--- src/rtl/tft_bus_responder_pkg.sv ---
// Shared definitions for the TFT bus responder: opcodes, decoder states,
// parameter-sequence targets and the window clamp helper.
package tft_bus_responder_pkg;

   localparam logic [7:0] CMD_SWRESET = 8'h01;
   localparam logic [7:0] CMD_RDDID   = 8'h04;
   localparam logic [7:0] CMD_SLPIN   = 8'h10;
   localparam logic [7:0] CMD_SLPOUT  = 8'h11;
   localparam logic [7:0] CMD_DISPOFF = 8'h28;
   localparam logic [7:0] CMD_DISPON  = 8'h29;
   localparam logic [7:0] CMD_CASET   = 8'h2A;
   localparam logic [7:0] CMD_PASET   = 8'h2B;
   localparam logic [7:0] CMD_RAMWR   = 8'h2C;
   localparam logic [7:0] CMD_MADCTL  = 8'h36;

   typedef enum logic [1:0] {
      ST_IDLE     = 2'd0,
      ST_PARAM    = 2'd1,
      ST_RAMWR_HI = 2'd2,
      ST_RAMWR_LO = 2'd3
   } dec_state_t;

   // Which register the current parameter sequence is loading
   typedef enum logic [1:0] {
      PT_CASET  = 2'd0,
      PT_PASET  = 2'd1,
      PT_MADCTL = 2'd2
   } param_tgt_t;

   // An inverted window collapses to a single column/row at its start
   function automatic logic [8:0] win_end(input logic [8:0] s, input logic [8:0] e);
      return (e < s) ? s : e;
   endfunction

endpackage

--- src/rtl/tft_bus_responder_sync.sv ---
// tft_bus_sync: brings the asynchronous 8080 bus into the clk domain through
// SYNC_STAGES flops (all lines share one chain so data stays aligned with
// its strobe) and produces single-cycle edge flags for wr, rd and cs.
module tft_bus_sync
   #(parameter int SYNC_STAGES = 2)
   (
   input  logic       clk,
   input  logic       reset_n,
   input  logic       bus_cs_n,
   input  logic       bus_rs,
   input  logic       bus_wr_n,
   input  logic       bus_rd_n,
   input  logic [7:0] bus_data,
   output logic       cs_n_s,
   output logic       rs_s,
   output logic [7:0] data_s,
   output logic       wr_rise,
   output logic       rd_fall,
   output logic       rd_rise,
   output logic       cs_rise
   );

   // {cs_n, rs, wr_n, rd_n, data}; idle bus = deselected, strobes high
   localparam logic [11:0] BUS_IDLE = {1'b1, 1'b0, 1'b1, 1'b1, 8'h00};

   logic [SYNC_STAGES-1:0][11:0] chain;
   logic [11:0] bus_s;
   logic        wr_q, rd_q, cs_q;

   // Shift every bus line through the synchronizer chain
   always_ff @(posedge clk) begin
      if (!reset_n) chain <= {SYNC_STAGES{BUS_IDLE}};
      else          chain <= {chain[SYNC_STAGES-2:0], {bus_cs_n, bus_rs, bus_wr_n, bus_rd_n, bus_data}};
   end

   assign bus_s  = chain[SYNC_STAGES-1];
   assign cs_n_s = bus_s[11];
   assign rs_s   = bus_s[10];
   assign data_s = bus_s[7:0];

   // Previous synced strobe levels for edge detection
   always_ff @(posedge clk) begin
      if (!reset_n) begin
         wr_q <= 1'b1;
         rd_q <= 1'b1;
         cs_q <= 1'b1;
      end else begin
         wr_q <= bus_s[9];
         rd_q <= bus_s[8];
         cs_q <= bus_s[11];
      end
   end

   assign wr_rise = bus_s[9] & ~wr_q;
   assign rd_fall = ~bus_s[8] & rd_q;
   assign rd_rise = bus_s[8] & ~rd_q;
   assign cs_rise = bus_s[11] & ~cs_q;

endmodule

--- src/rtl/tft_bus_responder.sv ---
// tft_bus_responder: panel-side decoder for the 8-bit 8080 TFT bus.
// Decodes CASET/PASET/MADCTL/RAMWR/SLPIN/SLPOUT/DISPON/DISPOFF/SWRESET and
// emits addressed RGB565 pixel writes. Define TFT_RESPONDER_READ_EN to add
// RDDID readback on rd_data/rd_oe; otherwise those outputs are tied low.
module tft_bus_responder
   import tft_bus_responder_pkg::*;
   #(
   parameter int          SYNC_STAGES = 2,
   parameter int          COLS        = 240,
   parameter int          ROWS        = 320,
   parameter logic [23:0] PANEL_ID    = 24'h009341
   )
   (
   input  logic        clk,
   input  logic        reset_n,
   input  logic        bus_cs_n,
   input  logic        bus_rs,
   input  logic        bus_wr_n,
   input  logic        bus_rd_n,
   input  logic [7:0]  bus_data,
   output logic [7:0]  rd_data,
   output logic        rd_oe,
   output logic        cmd_valid,
   output logic [7:0]  cmd_code,
   output logic        px_valid,
   output logic [8:0]  px_x,
   output logic [8:0]  px_y,
   output logic [15:0] px_data,
   output logic        display_on,
   output logic        sleep_out,
   output logic [7:0]  madctl
   );

   localparam logic [8:0] EC_RST = 9'(COLS - 1);
   localparam logic [8:0] EP_RST = 9'(ROWS - 1);

   logic       cs_n_s, rs_s, wr_rise, rd_fall, rd_rise, cs_rise;
   logic [7:0] data_s;
   logic       strobe, cmd_byte, soft_rst;

   tft_bus_sync #(.SYNC_STAGES(SYNC_STAGES)) u_sync (
      .clk      (clk),
      .reset_n  (reset_n),
      .bus_cs_n (bus_cs_n),
      .bus_rs   (bus_rs),
      .bus_wr_n (bus_wr_n),
      .bus_rd_n (bus_rd_n),
      .bus_data (bus_data),
      .cs_n_s   (cs_n_s),
      .rs_s     (rs_s),
      .data_s   (data_s),
      .wr_rise  (wr_rise),
      .rd_fall  (rd_fall),
      .rd_rise  (rd_rise),
      .cs_rise  (cs_rise)
   );

   assign strobe   = wr_rise & ~cs_n_s;
   assign cmd_byte = strobe & ~rs_s;
   assign soft_rst = cmd_byte & (data_s == CMD_SWRESET);

   dec_state_t state;
   param_tgt_t ptgt;
   logic [1:0] pidx;
   logic       p_shi, p_ehi;
   logic [7:0] p_slo, hi_byte;
   logic [8:0] sc, ec, sp, ep, x, y;
   logic [8:0] new_s, new_e;

   // Window candidate formed when the 4th CASET/PASET byte arrives
   assign new_s = {p_shi, p_slo};
   assign new_e = win_end(new_s, {p_ehi, data_s});

   // Command code is kept across SWRESET, so it lives apart from the decoder
   always_ff @(posedge clk) begin
      if (!reset_n) begin
         cmd_valid <= 1'b0;
         cmd_code  <= 8'h00;
      end else begin
         cmd_valid <= cmd_byte;
         if (cmd_byte) cmd_code <= data_s;
      end
   end

   // Decoder FSM, window registers and pixel address counters
   always_ff @(posedge clk) begin
      if (!reset_n || soft_rst) begin
         state      <= ST_IDLE;
         ptgt       <= PT_CASET;
         pidx       <= 2'd0;
         p_shi      <= 1'b0;
         p_ehi      <= 1'b0;
         p_slo      <= 8'h00;
         hi_byte    <= 8'h00;
         sc         <= 9'd0;
         ec         <= EC_RST;
         sp         <= 9'd0;
         ep         <= EP_RST;
         x          <= 9'd0;
         y          <= 9'd0;
         px_valid   <= 1'b0;
         px_x       <= 9'd0;
         px_y       <= 9'd0;
         px_data    <= 16'h0000;
         display_on <= 1'b0;
         sleep_out  <= 1'b0;
         madctl     <= 8'h00;
      end else begin
         px_valid <= 1'b0;
         if (strobe && !rs_s) begin
            // Any command aborts the running sequence, dropping a half pixel
            state <= ST_IDLE;
            case (data_s)
               CMD_CASET:   begin state <= ST_PARAM; ptgt <= PT_CASET;  pidx <= 2'd0; end
               CMD_PASET:   begin state <= ST_PARAM; ptgt <= PT_PASET;  pidx <= 2'd0; end
               CMD_MADCTL:  begin state <= ST_PARAM; ptgt <= PT_MADCTL; pidx <= 2'd0; end
               CMD_RAMWR:   begin state <= ST_RAMWR_HI; x <= sc; y <= sp; end
               CMD_SLPOUT:  sleep_out  <= 1'b1;
               CMD_SLPIN:   sleep_out  <= 1'b0;
               CMD_DISPON:  display_on <= 1'b1;
               CMD_DISPOFF: display_on <= 1'b0;
               default: ;
            endcase
         end else if (strobe) begin
            case (state)
               ST_PARAM: begin
                  if (ptgt == PT_MADCTL) begin
                     madctl <= data_s;
                     state  <= ST_IDLE;
                  end else begin
                     pidx <= pidx + 2'd1;
                     case (pidx)
                        2'd0: p_shi <= data_s[0];
                        2'd1: p_slo <= data_s;
                        2'd2: p_ehi <= data_s[0];
                        default: begin
                           state <= ST_IDLE;
                           if (ptgt == PT_CASET) begin sc <= new_s; ec <= new_e; end
                           else                  begin sp <= new_s; ep <= new_e; end
                        end
                     endcase
                  end
               end
               ST_RAMWR_HI: begin
                  hi_byte <= data_s;
                  state   <= ST_RAMWR_LO;
               end
               ST_RAMWR_LO: begin
                  px_valid <= 1'b1;
                  px_data  <= {hi_byte, data_s};
                  px_x     <= x;
                  px_y     <= y;
                  state    <= ST_RAMWR_HI;
                  if (x == ec) begin
                     x <= sc;
                     y <= (y == ep) ? sp : y + 9'd1;
                  end else begin
                     x <= x + 9'd1;
                  end
               end
               default: ;
            endcase
         end
      end
   end

`ifdef TFT_RESPONDER_READ_EN
   logic       rd_armed;
   logic [2:0] rd_idx;
   logic [7:0] id_byte;

   // Readback sequence: dummy byte, three ID bytes, then zeros
   always_comb begin
      id_byte = 8'h00;
      case (rd_idx)
         3'd1: id_byte = PANEL_ID[23:16];
         3'd2: id_byte = PANEL_ID[15:8];
         3'd3: id_byte = PANEL_ID[7:0];
         default: id_byte = 8'h00;
      endcase
   end

   // RDDID arms readback; every other command disarms it
   always_ff @(posedge clk) begin
      if (!reset_n || soft_rst) begin
         rd_armed <= 1'b0;
         rd_idx   <= 3'd0;
         rd_oe    <= 1'b0;
         rd_data  <= 8'h00;
      end else begin
         if (cmd_byte) begin
            rd_armed <= (data_s == CMD_RDDID);
            rd_idx   <= 3'd0;
         end
         if (rd_rise || cs_rise) begin
            rd_oe <= 1'b0;
         end else if (rd_fall && !cs_n_s && rd_armed) begin
            rd_oe   <= 1'b1;
            rd_data <= id_byte;
            if (rd_idx != 3'd4) rd_idx <= rd_idx + 3'd1;
         end
      end
   end
`else
   logic unused_rd;
   assign unused_rd = &{1'b0, rd_fall, rd_rise, cs_rise, PANEL_ID};
   assign rd_oe     = 1'b0;
   assign rd_data   = 8'h00;
`endif

endmodule

--- config.mk ---
export PLATFORM = asap7
export DESIGN_NAME = tft_bus_responder
export DESIGN_NICKNAME = d
export VERILOG_FILES = /design/src/rtl/tft_bus_responder_pkg.sv /design/src/rtl/tft_bus_responder_sync.sv /design/src/rtl/tft_bus_responder.sv
export SDC_FILE = /design/constraint.sdc
export NUM_CORES = 1
export LEC_CHECK = 0
export BUFFER_PORTS_ARGS = -buffer_cell BUFx3_ASAP7_75t_R
export CAP_MARGIN = 5
export CORE_MARGIN = 1.5
export CORE_UTILIZATION = 53
export CORNER = TC
export DETAILED_ROUTE_END_ITERATION = 8
export GPL_ROUTABILITY_DRIVEN = 0
export PLACE_DENSITY = 0.78
export RECOVER_POWER = 50
export REMOVE_ABC_BUFFERS = 1
export SYNTH_ARGS = -nofsm -noshare
export SYNTH_HDL_FRONTEND = slang
export SYNTH_SLANG_ARGS = --single-unit
export TNS_END_PERCENT = 50
--- constraint.sdc ---
# times in ps, capacitances in fF
create_clock -name clk -period 436 [get_ports clk]
set_clock_uncertainty 20 [all_clocks]
set_input_delay 109 -clock clk [delete_from_list [all_inputs] [get_ports clk]]
set_output_delay 109 -clock clk [all_outputs]
set_load 2 [all_outputs]
---- After elaboration in Yosys (flattened, before gate mapping) ----
Cells that the tools add are included.
storage, ports and cells
  input bits .............................. 14
  flip-flop bits (word level) ............. 157
  bits in read-only memories .............. 0
  RAM bits ................................ 0
  memories ................................ 0
  output and inout bits ................... 63
  bits in latches ......................... 0
cells by class
  multiplexer cells ....................... 27
  divide/modulo/power cells ............... 0
  eq/ne operators ......................... 21
  multiply operators ...................... 0
  bitwise operators ....................... 12
  reductions and logical operators ........ 32
  shifts and indexed selects .............. 0
  order comparisons ....................... 1
  add/subtract/negate cells ............... 3
operator list
  cell                 count
  $mux 9               12
  $eq 8x6->1 const B   6
  $add 9x1->9 const B  2
  $eq 9x9->1           2
  $mux 2               9
  $eq 8x5->1 const B   2
  $reduce_and 5->1     3
  $pmux 2 s3           2
  $reduce_and 3->1     4
  $reduce_and 4->1     3
  $reduce_and 6->1     2
  $reduce_bool 2->1    6
  $lt 9x9->1           1
  $reduce_or 3->1      3
  $eq 2x2->1 const B   4
  $eq 8x1->1 const B   1
  $not 1->1            8
  $reduce_and 2->1     3
  $and 1x1->1          4
  $eq 2x1->1 const B   2
  $logic_not 2->1      2
  $ne 2x2->1 const B   2
  $ne 4x4->1 const B   1
  $pmux 1 s2           2
  other kinds (9)      10

---- Depth between registers and ports, before layout ----
Gate-level depths: netlist of the first run.
  depth after elaboration ................. 7
  gate-level depth with buffers ........... 9

---- Modules after synthesis ----
Synthesis of the first run repeated with hierarchy kept, for this count alone.
second synthesis, totals
  cells, all modules ...................... 854
  area, all modules ....................... 110.341 um2
modules (own cells, without submodules)
  module             area an instance (um2)  seq. area each (um2)  times used  cells each
  tft_bus_responder  97.161                  38.491                1           761
  tft_bus_sync       13.180                  7.873                 1           93

---- Worst setup path after synthesis of the first run ----
Ideal clock, no wire load.
  path type ............................... reg-to-reg
  start ................................... register u_sync.chain, in the netlist u_sync.bus_s[6]
  end ..................................... register ep[0]
  path slack .............................. 96.4 ps
  period minus slack after synthesis ...... 339.6 ps
  buffers on the path ..................... 1
  stages on the path, launching flop included .. 9
  setup time .............................. 21.4 ps
  data arrival time ....................... 298.2 ps
  cells stage by stage .................... DFFHQNx1 INVx1 AO22x1 AO22x1 AO21x1 AO22x2 BUFx3 OR3x1 NAND3x1
between the ends
  cells in the longest elaborated chain, start to end .. 3
  elaborated cells on any way between the ends .. 5
  classes of those cells .................. order compare (1); eq/ne (1); mux (1); bitwise (1); reduce/logical (1)
RTL lines
  what                                                RTL line                      source
  from (decl)                                         tft_bus_responder_sync.sv:26  logic [SYNC_STAGES-1:0][11:0] chain;
  from (signal assigned)                              tft_bus_responder_sync.sv:32  if (!reset_n) chain <= {SYNC_STAGES{BUS_IDLE}};
  from (signal assigned)                              tft_bus_responder_sync.sv:33  else chain <= {chain[SYNC_STAGES-2:0], {bus_cs_n, bus_rs, bus_wr_n, bus_rd_n, bus_data}};
  branches (longest 3 deep; another with $lt 9x9->1)  --
  to (signal assigned)                                tft_bus_responder.sv:139      else begin sp <= new_s; ep <= new_e; end
  to (decl)                                           tft_bus_responder.sv:67       logic [8:0] sc, ec, sp, ep, x, y;
Several ways; the timed one is not identified.
A chain may end at the register's enable or synchronous reset.

---- Worst setup path in the final report of the first run ----
  start ................................... register u_sync.chain, in the netlist u_sync.bus_s[2]
  end ..................................... register px_x[7]
between the ends
  cells in the longest elaborated chain, start to end .. 3
RTL lines
  what                  RTL line                  source
  $eq 8x1->1            tft_bus_responder.sv:60   assign soft_rst = cmd_byte & (data_s == CMD_SWRESET);
  $and 1x1->1           tft_bus_responder.sv:60
  $logic_or 1x1->1      tft_bus_responder.sv:87   if (!reset_n || soft_rst) begin
  to (signal assigned)  tft_bus_responder.sv:102  px_x <= 9'd0;
  to (signal assigned)  tft_bus_responder.sv:151  px_x <= x;
  to (decl)             tft_bus_responder.sv:26   output logic [8:0] px_x,
Every way passes these cells.

==> metrics.yaml, run 1 <==
placement:
  numPortBuffers: 66
  place_ws_ps: 59.6
  place_inst: 953
  dp_hpwl_um: 1340
power:
  combPwrFrac_pct: 3.1
  p_per_area_nw_per_um2: 7290
  ir_drop_mv: 3.94
  sw_frac_of_total_pct: 23.1
  switchingPower_uw: 194
  p_int_uw: 648
  p_clk_share_pct: 46.3
  p_seq_share_pct: 50.6
  leakage_nw: 115
timing:
  finalHoldViolCount: 0
  report.final.setup_viol: 0
  fmax_ghz: 2.50
  worst_slack_ps: 35.3
  finalCriticalPeriod_ps: 401
  slew_headroom_pct: 0.949
  whs_ps: 21.6
  maxSlewViolCount: 0
  worst_slew_pin_slew_ps: 317
  post-route-period-util_pct: 91.9
  rsz0062_at_grt: "false"
routing:
  wl_per_cell_um: 1.95
  dr_total_vias: 7082
  ant_nets: 0
  m2Wirelength_um: 759
  drc: 0
  route.m3.wl_um: 959
  via_per_inst: 7.19
  drtIter0Drc: 139
  wl_m4_um: 168
  first_pass_iters: 4
  drt-total-wl_um: 1930
cts:
  path_clk_slew_ps: 17
  clock_sinks: 155
  cts_tree: "done"
  cts_root_buffer: "BUFx4"
  ctsHtreeMaxLevel: 4
  postCtsSetupBuffers: 0
  cts_resized: 0
  cts_inserted_buffers: 17
  worstSkewPairLatency_ps: 84
  clockBufferDepth: 2
  hold_buffers: 0
grt:
  grt_usage_pct: 8.20
  overflow: 0
  grt_pass1_vias: 6475
  grt_start_max_net_pins: 70
  grt_pass1_wl_um: 3100
hold_path:
  hp-class: "in -> reg"
run:
  cap_violations: 0
worst_setup_path:
  cp_slowest_cell: "DFFHQNx1"
  crit_path_start_kind: "register"
  crit_chain: "NAND2x1 > OR4x1 > OR3x1 > OA21x2 > BUFx2 > OA211x2"
  cp_data_arrival_time_ps: 455
  critical_path_class: "reg -> reg"
  worst_setup_path_end_kind: "register"
  crit_path_max_incr_delay_ps: 82
  required_ps: 490
  cp_max_fo: 25
floorplan:
  core_area_um2: 193
  die_area_um2: 292
  fp.dieH_um: 17.1
  fp.dieW_um: 17.1
  ios: 77
  initial_utilization_pct: 54.4
  rows: 51
cells_and_area:
  fillCellCount: 1054
  stdcell_count: 985
  area_growth_pct: 9.86
  fin_util_pct: 59.8
  fin_nets: 884
  diodes: 0
  multi_input_area_um2: 49.6
  final_cell_mix: "DFFHQNx1, INVx1, NAND2x1"
  seq_area_um2: 45.2
  final_common_cell: "DFFHQNx1"
  drive_gt1_share_pct: 32.3
synthesis:
  synth-seq-cells: 155
  postSynthCellCount: 822
  ys_warn_count: 1
  ys_types: 37
  ys_seq_area_share_pct: 43.0
  synth_area_um2: 105
  yosys_most_used_dff: "DFFHQNx1"
  syn_area_per_cell_um2: 0.128
  synthArstFlopShare_pct: 0
outcome:
  status: "finished, final reports clean"
[power groups by stage]
stage          combinational (mW)  clock (mW)  sequential, mW
2_1_floorplan              0.0159           0           0.441
3_5_place_dp               0.0267           0           0.441
3_3_place_gp               0.0267           0           0.441
5_1_grt                    0.0274       0.407           0.426
6_report                   0.0262       0.390           0.427
4_1_cts                    0.0268       0.394           0.427
[critical path: cells and delay by family, from the launching register on]
kind                   cells  cell delay, ps
AO/OA/AOI/OAI              2             114
AND/OR/NAND/NOR            3             105
flip-flops                 1              82
buffers and inverters      1              65
[kinds of logic (layout without fill, tap and decap cells)]
group | after synthesis | in the layout | share of synthesized area [%]
and+or+nand+nor | 278 | 278 | 24.1
buffers and inverters | 184 | 237 | 9.76
AOI/OAI and AO/OA | 183 | 183 | 19.9
adders and majority gates | 1 | 1 | 0.125
xor gates and xnor gates | 20 | 20 | 3.05
DFF | 155 | 155 | 43.0
other | 1 | 9 | 0.0416
[layout make-up]
type                            instances  area share (%)
Multi-Input combinational cell        482            42.9
Sequential cell                       155            39.1
Timing Repair Buffer                   86            5.77
Inverter                              119            4.50
Clock buffer                           23            3.80
Tap cell                              102            2.57
Clock inverter                          9           0.959
Tie cell                                9           0.341
[layer usage]
layer / vias to the layer above / global-route usage, % / share of wire [%]
M7: - / 0 / 0
M6: 0 / 0 / 0
M5: 0 / 1.67 / 2.0
M4: 59 / 2.45 / 8.7
M3: 414 / 17.0 / 50
M2: 3777 / 18.6 / 39
M1: 2832 / - / -
[worst paths after layout]
| check | startpoint | end | slack [ps] | depth (start not counted) |
|---|---|---|---|---|
| worst max-delay path | u_sync.bus_s[2] | px_x[7] | 35 | 6 |
| worst min-delay path | bus_data[5] | u_sync.chain[5] | 22 | 2 |
| worst max register to register | u_sync.bus_s[2] | px_x[7] | 35 | 6 |
| worst min register to register | u_sync.chain[9] | u_sync.bus_s[9] | 26 | 1 |
[metrics by stage]
step	instance area (um^2)	power, mW	setup TNS [ps]
2_1_floorplan	101	0.457	-3727
3_3_place_gp	111	0.467	0
3_5_place_dp	111	0.468	0
4_1_cts	117	0.848	0
5_1_grt	116	0.860	0
6_report	116	0.843	0
[cells in the mapped netlist (3+ instances only)]
cell type	n	area share, %
NAND3x1	5	0.76
OR4x1	13	1.3
OAI21x1	18	2.0
OA21x2	22	2.1
AND3x1	33	2.7
AND5x1	4	0.44
OR2x2	16	1.3
XOR2x2	16	2.4
AO21x1	25	2.1
INVx1	118	4.9
DFFHQNx1	155	43
AO221x1	3	0.42
AND2x2	16	1.3
AOI22x1	3	0.42
OR3x1	39	3.2
NAND2x1	108	9.0
BUFx3	17	1.4
OA211x2	88	9.8
AND4x1	8	0.78
XNOR2x2	4	0.61
BUFx2	47	3.3
OR5x1	4	0.44
AOI21x1	5	0.55
AO32x1	9	1.0
AOI211x1	3	0.50
NOR2x1	30	2.5
[flip-flops by register name, indices dropped and copies added (netlist names), 9 cells and up]
signal        flops
ec                9
ep                9
px_data          16
px_x              9
px_y              9
sc                9
sp                9
u_sync.bus_s     11
u_sync.chain     11
x                 9
y                 9
Note: power is estimated with default switching activity, not from simulation.
==> inputs of run 2 (changes only) <==
--- a/config.mk
+++ b/config.mk
@@ -12,7 +12,7 @@
 export CORNER = TC
 export DETAILED_ROUTE_END_ITERATION = 8
 export GPL_ROUTABILITY_DRIVEN = 0
-export PLACE_DENSITY = 0.78
+export PLACE_DENSITY = 0.83
 export RECOVER_POWER = 50
 export REMOVE_ABC_BUFFERS = 1
 export SYNTH_ARGS = -nofsm -noshare
==> constraint.sdc (replaced) <==
# times in ps, capacitances in fF
create_clock -name clk -period 326 [get_ports clk]
set_clock_uncertainty 20 [all_clocks]
set_input_delay 81.5 -clock clk [delete_from_list [all_inputs] [get_ports clk]]
set_output_delay 81.5 -clock clk [all_outputs]
set_load 2 [all_outputs]
==> metrics.yaml, run 2 (same netlist as run 1, synthesis figures left out) <==
outcome:
  status: "finished, final reports clean"
placement:
  dp_hpwl_um: 1450  # +8.2%
  place_inst: 1015  # +6.5%
  numPortBuffers: 66  # unchanged
  place_ws_ps: -7.26  # -66.9 ps
worst_setup_path:
  crit_path_max_incr_delay_ps: 64  # -18 ps
  required_ps: 384  # -107 ps
  critical_path_class: "reg -> reg"
  crit_path_start_kind: "register"
  cp_slowest_cell: "DFFHQNx1"
  crit_chain: "INVx3 > OR4x1 > OR3x2 > OA21x2 > BUFx12f > OA211x2"
  cp_max_fo: 26  # +4.0%
  worst_setup_path_end_kind: "register"
  cp_data_arrival_time_ps: 382  # -74 ps
cells_and_area:
  largest_register_ffs: 16  # unchanged
  diodes: 0  # unchanged
  final_cell_mix: "DFFHQNx1, BUFx3, INVx1"
  area_growth_pct: 20.3
  stdcell_count: 1071  # +8.7%
  top_register: "px_data"
  fillCellCount: 893  # -15%
  fin_nets: 970  # +9.7%
  drive_gt1_share_pct: 39.0  # +6.7 points
  final_common_cell: "DFFHQNx1"
grt:
  use_m3_pct: 17.7  # +0.65 points
  use_m2_pct: 19.7  # +1.1 points
  overflow: 0  # unchanged
  use_m4_pct: 3.14  # +0.69 points
  grt_usage_pct: 8.73  # +0.53 points
  busiest_layer: "M2"
  grt_pass1_wl_um: 3270  # +5.6%
  grt_start_max_net_pins: 40  # -43%
  grt_pass1_vias: 6754  # +4.3%
timing:
  report.final.setup_viol: 0  # unchanged
  worst_slack_ps: 2.23  # -33.1 ps
  fmax_ghz: 3.09  # +24%
  maxSlewViolCount: 0  # unchanged
  finalCriticalPeriod_ps: 324  # -76.9 ps
  slew_headroom_pct: 74.7  # +74 points
  rsz0062_at_grt: "true"
  finalHoldViolCount: 0  # unchanged
  post-route-period-util_pct: 99.3  # +7.4 points
  whs_ps: 9.21  # -12.4 ps
  worst_slew_pin_slew_ps: 81.0  # -236 ps
power:
  power_mw: 1.22  # +44%
  p_clk_share_pct: 49.1  # +2.8 points
  p_per_area_nw_per_um2: 9620  # +32%
  p_int_uw: 968  # +49%
  switchingPower_uw: 249  # +28%
  sw_frac_of_total_pct: 20.4  # -2.6 points
  combPwrFrac_pct: 4.0  # +0.9 points
  ir_drop_mv: 4.05  # +2.7%
  leakage_nw: 140  # +22%
  p_seq_share_pct: 46.8  # -3.8 points
routing:
  drc: 0  # unchanged
  ant_nets: 0  # unchanged
  drtIter0Drc: 276  # +99%
  wl_per_cell_um: 1.99  # +1.8%
  via_per_inst: 7.02  # -2.4%
  dr_total_vias: 7516  # +6.1%
  first_pass_iters: 4  # unchanged
  drt-total-wl_um: 2130  # +11%
cts:
  cts_root_buffer: "BUFx4"
  cts_tree: "done"
  cts_inserted_buffers: 17  # unchanged
  clock_sinks: 155  # unchanged
  path_clk_slew_ps: 17  # about the same
  worstSkewPairLatency_ps: 86  # +3 ps
  clockBufferDepth: 2  # unchanged
  ctsHtreeMaxLevel: 4  # unchanged
floorplan:
  fp.dieH_um: 17.1  # unchanged
  initial_utilization_pct: 54.4  # unchanged
  die_area_um2: 292  # unchanged
  fp.dieW_um: 17.1  # unchanged
  rows: 51  # unchanged
  core_area_um2: 193  # unchanged
  ios: 77  # unchanged
run:
  cap_violations: 0  # unchanged
hold_path:
  hp-class: "in -> reg"
run 2: changes by cell type in the layout (fill, tap and decap cells not counted), sizes merged:
cell	change
OA21	+2
BUF	+88
INV	-4
CKINVDC	-1
OA31	+1
run 2: metal layers:
layer	share of wire [%]	wire length (um)
M7	0	0
M5	2.1	44
M3	50	1080
M2	35	756
M6	0.23	5
M4	12	248
run 2: layout make-up:
class                           count  area, um^2  share of cell area, %
Clock inverter                      4       0.350                  0.277
Inverter                          119        5.25                   4.15
Tie cell                            9       0.394                  0.311
Clock buffer                       28        5.88                   4.65
Sequential cell                   155        45.2                   35.7
Multi-Input combinational cell    485        50.2                   39.7
Tap cell                          102        2.97                   2.35
Timing Repair Buffer              169        16.3                   12.9
run 2: power by group through the flow:
stage / clock network, mW / registers [mW] / logic (mW)
floorplan: 0 / 0.590 / 0.0213
global placement: 0 / 0.588 / 0.0413
detailed placement: 0 / 0.588 / 0.0416
CTS: 0.603 / 0.570 / 0.0443
global route: 0.620 / 0.569 / 0.0513
finish: 0.598 / 0.570 / 0.0493
run 2: worst paths after layout:
check	start	end	slack, ps	cells after the start
worst max-delay path	u_sync.bus_s[1]	hi_byte[6]	2	6
worst min-delay path	bus_data[6]	u_sync.chain[6]	9	3
worst max register to register	u_sync.bus_s[1]	hi_byte[6]	2	6
worst min register to register	u_sync.chain[11]	u_sync.bus_s[11]	22	1
run 2: through the flow:
step | utilization (%) | TNS (ps) | instance area, um^2
floorplan | - | -16485 | 101
global placement | 60.7 | -39.1 | 117
detailed placement | 60.7 | -92.1 | 117
CTS | 64.4 | -5.66 | 125
global route | 65.4 | -28.2 | 126
finish | 65.4 | 0 | 126
run 2: timing repair:
action / CTS / global route
setup buffers: 0 / 6
gates resized for setup: 1 / 22
cloned: 1 / 6
hold endpoints to repair: 11 / 0
setup endpoints to repair: 41 / 99
pin swaps: 1 / 12
hold buffers: 11 / 0
run 2: worst max-delay path, delay by kind of cell, from the launching register on:
family                 cells  cell delay (ps)
AO/OA/AOI/OAI              2               88
buffers and inverters      2               48
flip-flops                 1               64
AND/OR/NAND/NOR            2               87
==> inputs of run 3 (changes only) <==
--- a/config.mk
+++ b/config.mk
@@ -12,7 +12,7 @@
 export CORNER = TC
 export DETAILED_ROUTE_END_ITERATION = 8
 export GPL_ROUTABILITY_DRIVEN = 0
-export PLACE_DENSITY = 0.83
+export PLACE_DENSITY = 0.8
 export RECOVER_POWER = 50
 export REMOVE_ABC_BUFFERS = 1
 export SYNTH_ARGS = -nofsm -noshare
==> constraint.sdc (replaced) <==
# times in ps, capacitances in fF
create_clock -name clk -period 325 [get_ports clk]
set_clock_uncertainty 20 [all_clocks]
set_input_delay 81.25 -clock clk [delete_from_list [all_inputs] [get_ports clk]]
set_output_delay 81.25 -clock clk [all_outputs]
set_load 2 [all_outputs]
==> metrics.yaml, run 3 (same netlist as run 1, synthesis figures left out) <==
timing:
  rsz0062_at_grt: "true"
  finalCriticalPeriod_ps: 331  # +7.32 ps
  fmax_ghz: 3.02  # -2.2%
  worst_slew_pin_slew_ps: 89.2  # +8.17 ps
  slew_headroom_pct: 72.1  # -2.6 points
  report.final.setup_viol: 35  # +35
  finalHoldViolCount: 0  # unchanged
  worst_slack_ps: -6.08  # -8.32 ps
  maxSlewViolCount: 0  # unchanged
  post-route-period-util_pct: 102  # +2.6 points
routing:
  drt-total-wl_um: 2110  # -1.1%
  dr_total_vias: 7616  # +1.3%
  m2Wirelength_um: 770  # +1.9%
  ant_nets: 0  # unchanged
  wl_m4_um: 219  # -12%
  route.m3.wl_um: 1080  # +0.28%
  via_per_inst: 7.03  # +0.12%
  drtIter0Drc: 187  # -32%
  drc: 0  # unchanged
  wl_per_cell_um: 1.94  # -2.3%
  first_pass_iters: 4  # unchanged
power:
  leakage_nw: 143  # +2.0%
  ir_drop_mv: 4.44  # +9.8%
  p_per_area_nw_per_um2: 9600  # -0.26%
  power_mw: 1.23  # +0.82%
placement:
  dp_hpwl_um: 1450  # about the same
  place_ws_ps: -4.65  # +2.62 ps
  numPortBuffers: 66  # unchanged
  place_inst: 1024  # +0.89%
cts:
  cts_inserted_buffers: 17  # unchanged
  path_clk_slew_ps: 16  # about the same
  clock_sinks: 155  # unchanged
  clockBufferDepth: 2  # unchanged
  cts_tree: "done"
  worstSkewPairLatency_ps: 85  # -2 ps
  cts_root_buffer: "BUFx4"
  ctsHtreeMaxLevel: 4  # unchanged
cells_and_area:
  top_register: "px_data"
  drive_gt1_share_pct: 39.7  # +0.71 points
  area_growth_pct: 21.6
  fillCellCount: 950  # +6.4%
  largest_register_ffs: 16  # unchanged
  stdcell_count: 1084  # +1.2%
  final_common_cell: "DFFHQNx1"
  fin_nets: 985  # +1.5%
  final_cell_mix: "DFFHQNx1, BUFx3, INVx1"
  diodes: 0  # unchanged
floorplan:
  die_area_um2: 292  # unchanged
  core_area_um2: 193  # unchanged
  rows: 51  # unchanged
  ios: 77  # unchanged
  initial_utilization_pct: 54.4  # unchanged
  fp.dieH_um: 17.1  # unchanged
  fp.dieW_um: 17.1  # unchanged
grt:
  grt_pass1_wl_um: 3280  # +0.24%
  overflow: 0  # unchanged
  grt_pass1_vias: 6847  # +1.4%
  grt_usage_pct: 8.70  # -0.030 points
  grt_start_max_net_pins: 47  # +18%
worst_setup_path:
  required_ps: 382  # -2 ps
  crit_path_max_incr_delay_ps: 61  # -3 ps
  cp_data_arrival_time_ps: 388  # +6 ps
  cp_slowest_cell: "DFFHQNx1"
  cp_max_fo: 31  # +19%
  crit_path_start_kind: "register"
  worst_setup_path_end_kind: "register"
  crit_chain: "INVx1 > OR3x2 > OR3x1 > OA21x2 > BUFx3 > BUFx12f > OA211x2"
  critical_path_class: "reg -> reg"
run:
  cap_violations: 0  # unchanged
outcome:
  status: "finished, violations left"
  violations: "negative setup slack"
hold_path:
  hp-class: "in -> reg"
## run 3: metrics by stage
step / utilization (%) / hold WS, ps / area (um^2) / setup TNS (ps)
after floorplan: - / 25.1 / 101 / -16607
after global placement: 61.2 / 25.9 / 118 / -71.0
after detailed placement: 61.2 / 26.6 / 118 / -90.0
after CTS: 65.0 / 7.67 / 126 / 0
after global routing: 66.1 / 5.59 / 128 / -174
final: 66.1 / 11.0 / 128 / -103
## run 3: critical path, delay by kind of cell, from the launching register on
family,cells,cell delay [ps]
DFF,1,61
buffers and inverters,3,64
and+or+nand+nor,2,87
AOI/OAI and AO/OA,2,84
## run 3: path summary, 6_finish.rpt
check	from	to	slack [ps]	depth (start not counted)
setup / recovery	u_sync.bus_s[10]	px_data[2]	-6	7
hold / removal	bus_data[6]	u_sync.chain[6]	11	3
setup reg to reg	u_sync.bus_s[10]	px_data[2]	-6	7
hold reg to reg	u_sync.chain[4]	u_sync.bus_s[4]	26	1
## run 3: layout make-up
class	instances	area, um^2	share of cell area [%]
clock buffers	26	5.79	4.53
repair buffers	186	18.0	14.1
inverters	119	5.26	4.12
clock inverters	4	0.394	0.308
tie cells	9	0.394	0.308
well taps	102	2.97	2.33
multi-input cells	483	49.9	39.0
flip-flops and latches	155	45.2	35.3
## run 3: what timing repair did
item                       4_1_cts  5_1_grt
cloned                           1        4
setup buffers                    2       12
hold endpoints to repair        11        0
pin swaps                        2       14
gates resized for setup          3       19
hold buffers                    11        0
setup endpoints to repair       80       86
## run 3: per-layer routing
layer	vias to the layer above	part of all wire (%)	global-route usage, %
M1	3034	-	-
M2	4052	37	19.6
M3	464	51	18.1
M4	66	10	2.62
M5	0	1.9	1.80
M6	0	0	0
M7	-	0	0
## run 3: power by group
part           total (mW)  switching, mW  internal, mW
sequential          0.572        0.00267         0.569
combinational      0.0532         0.0286        0.0244
clock               0.602          0.221         0.382
total                1.23          0.252         0.975
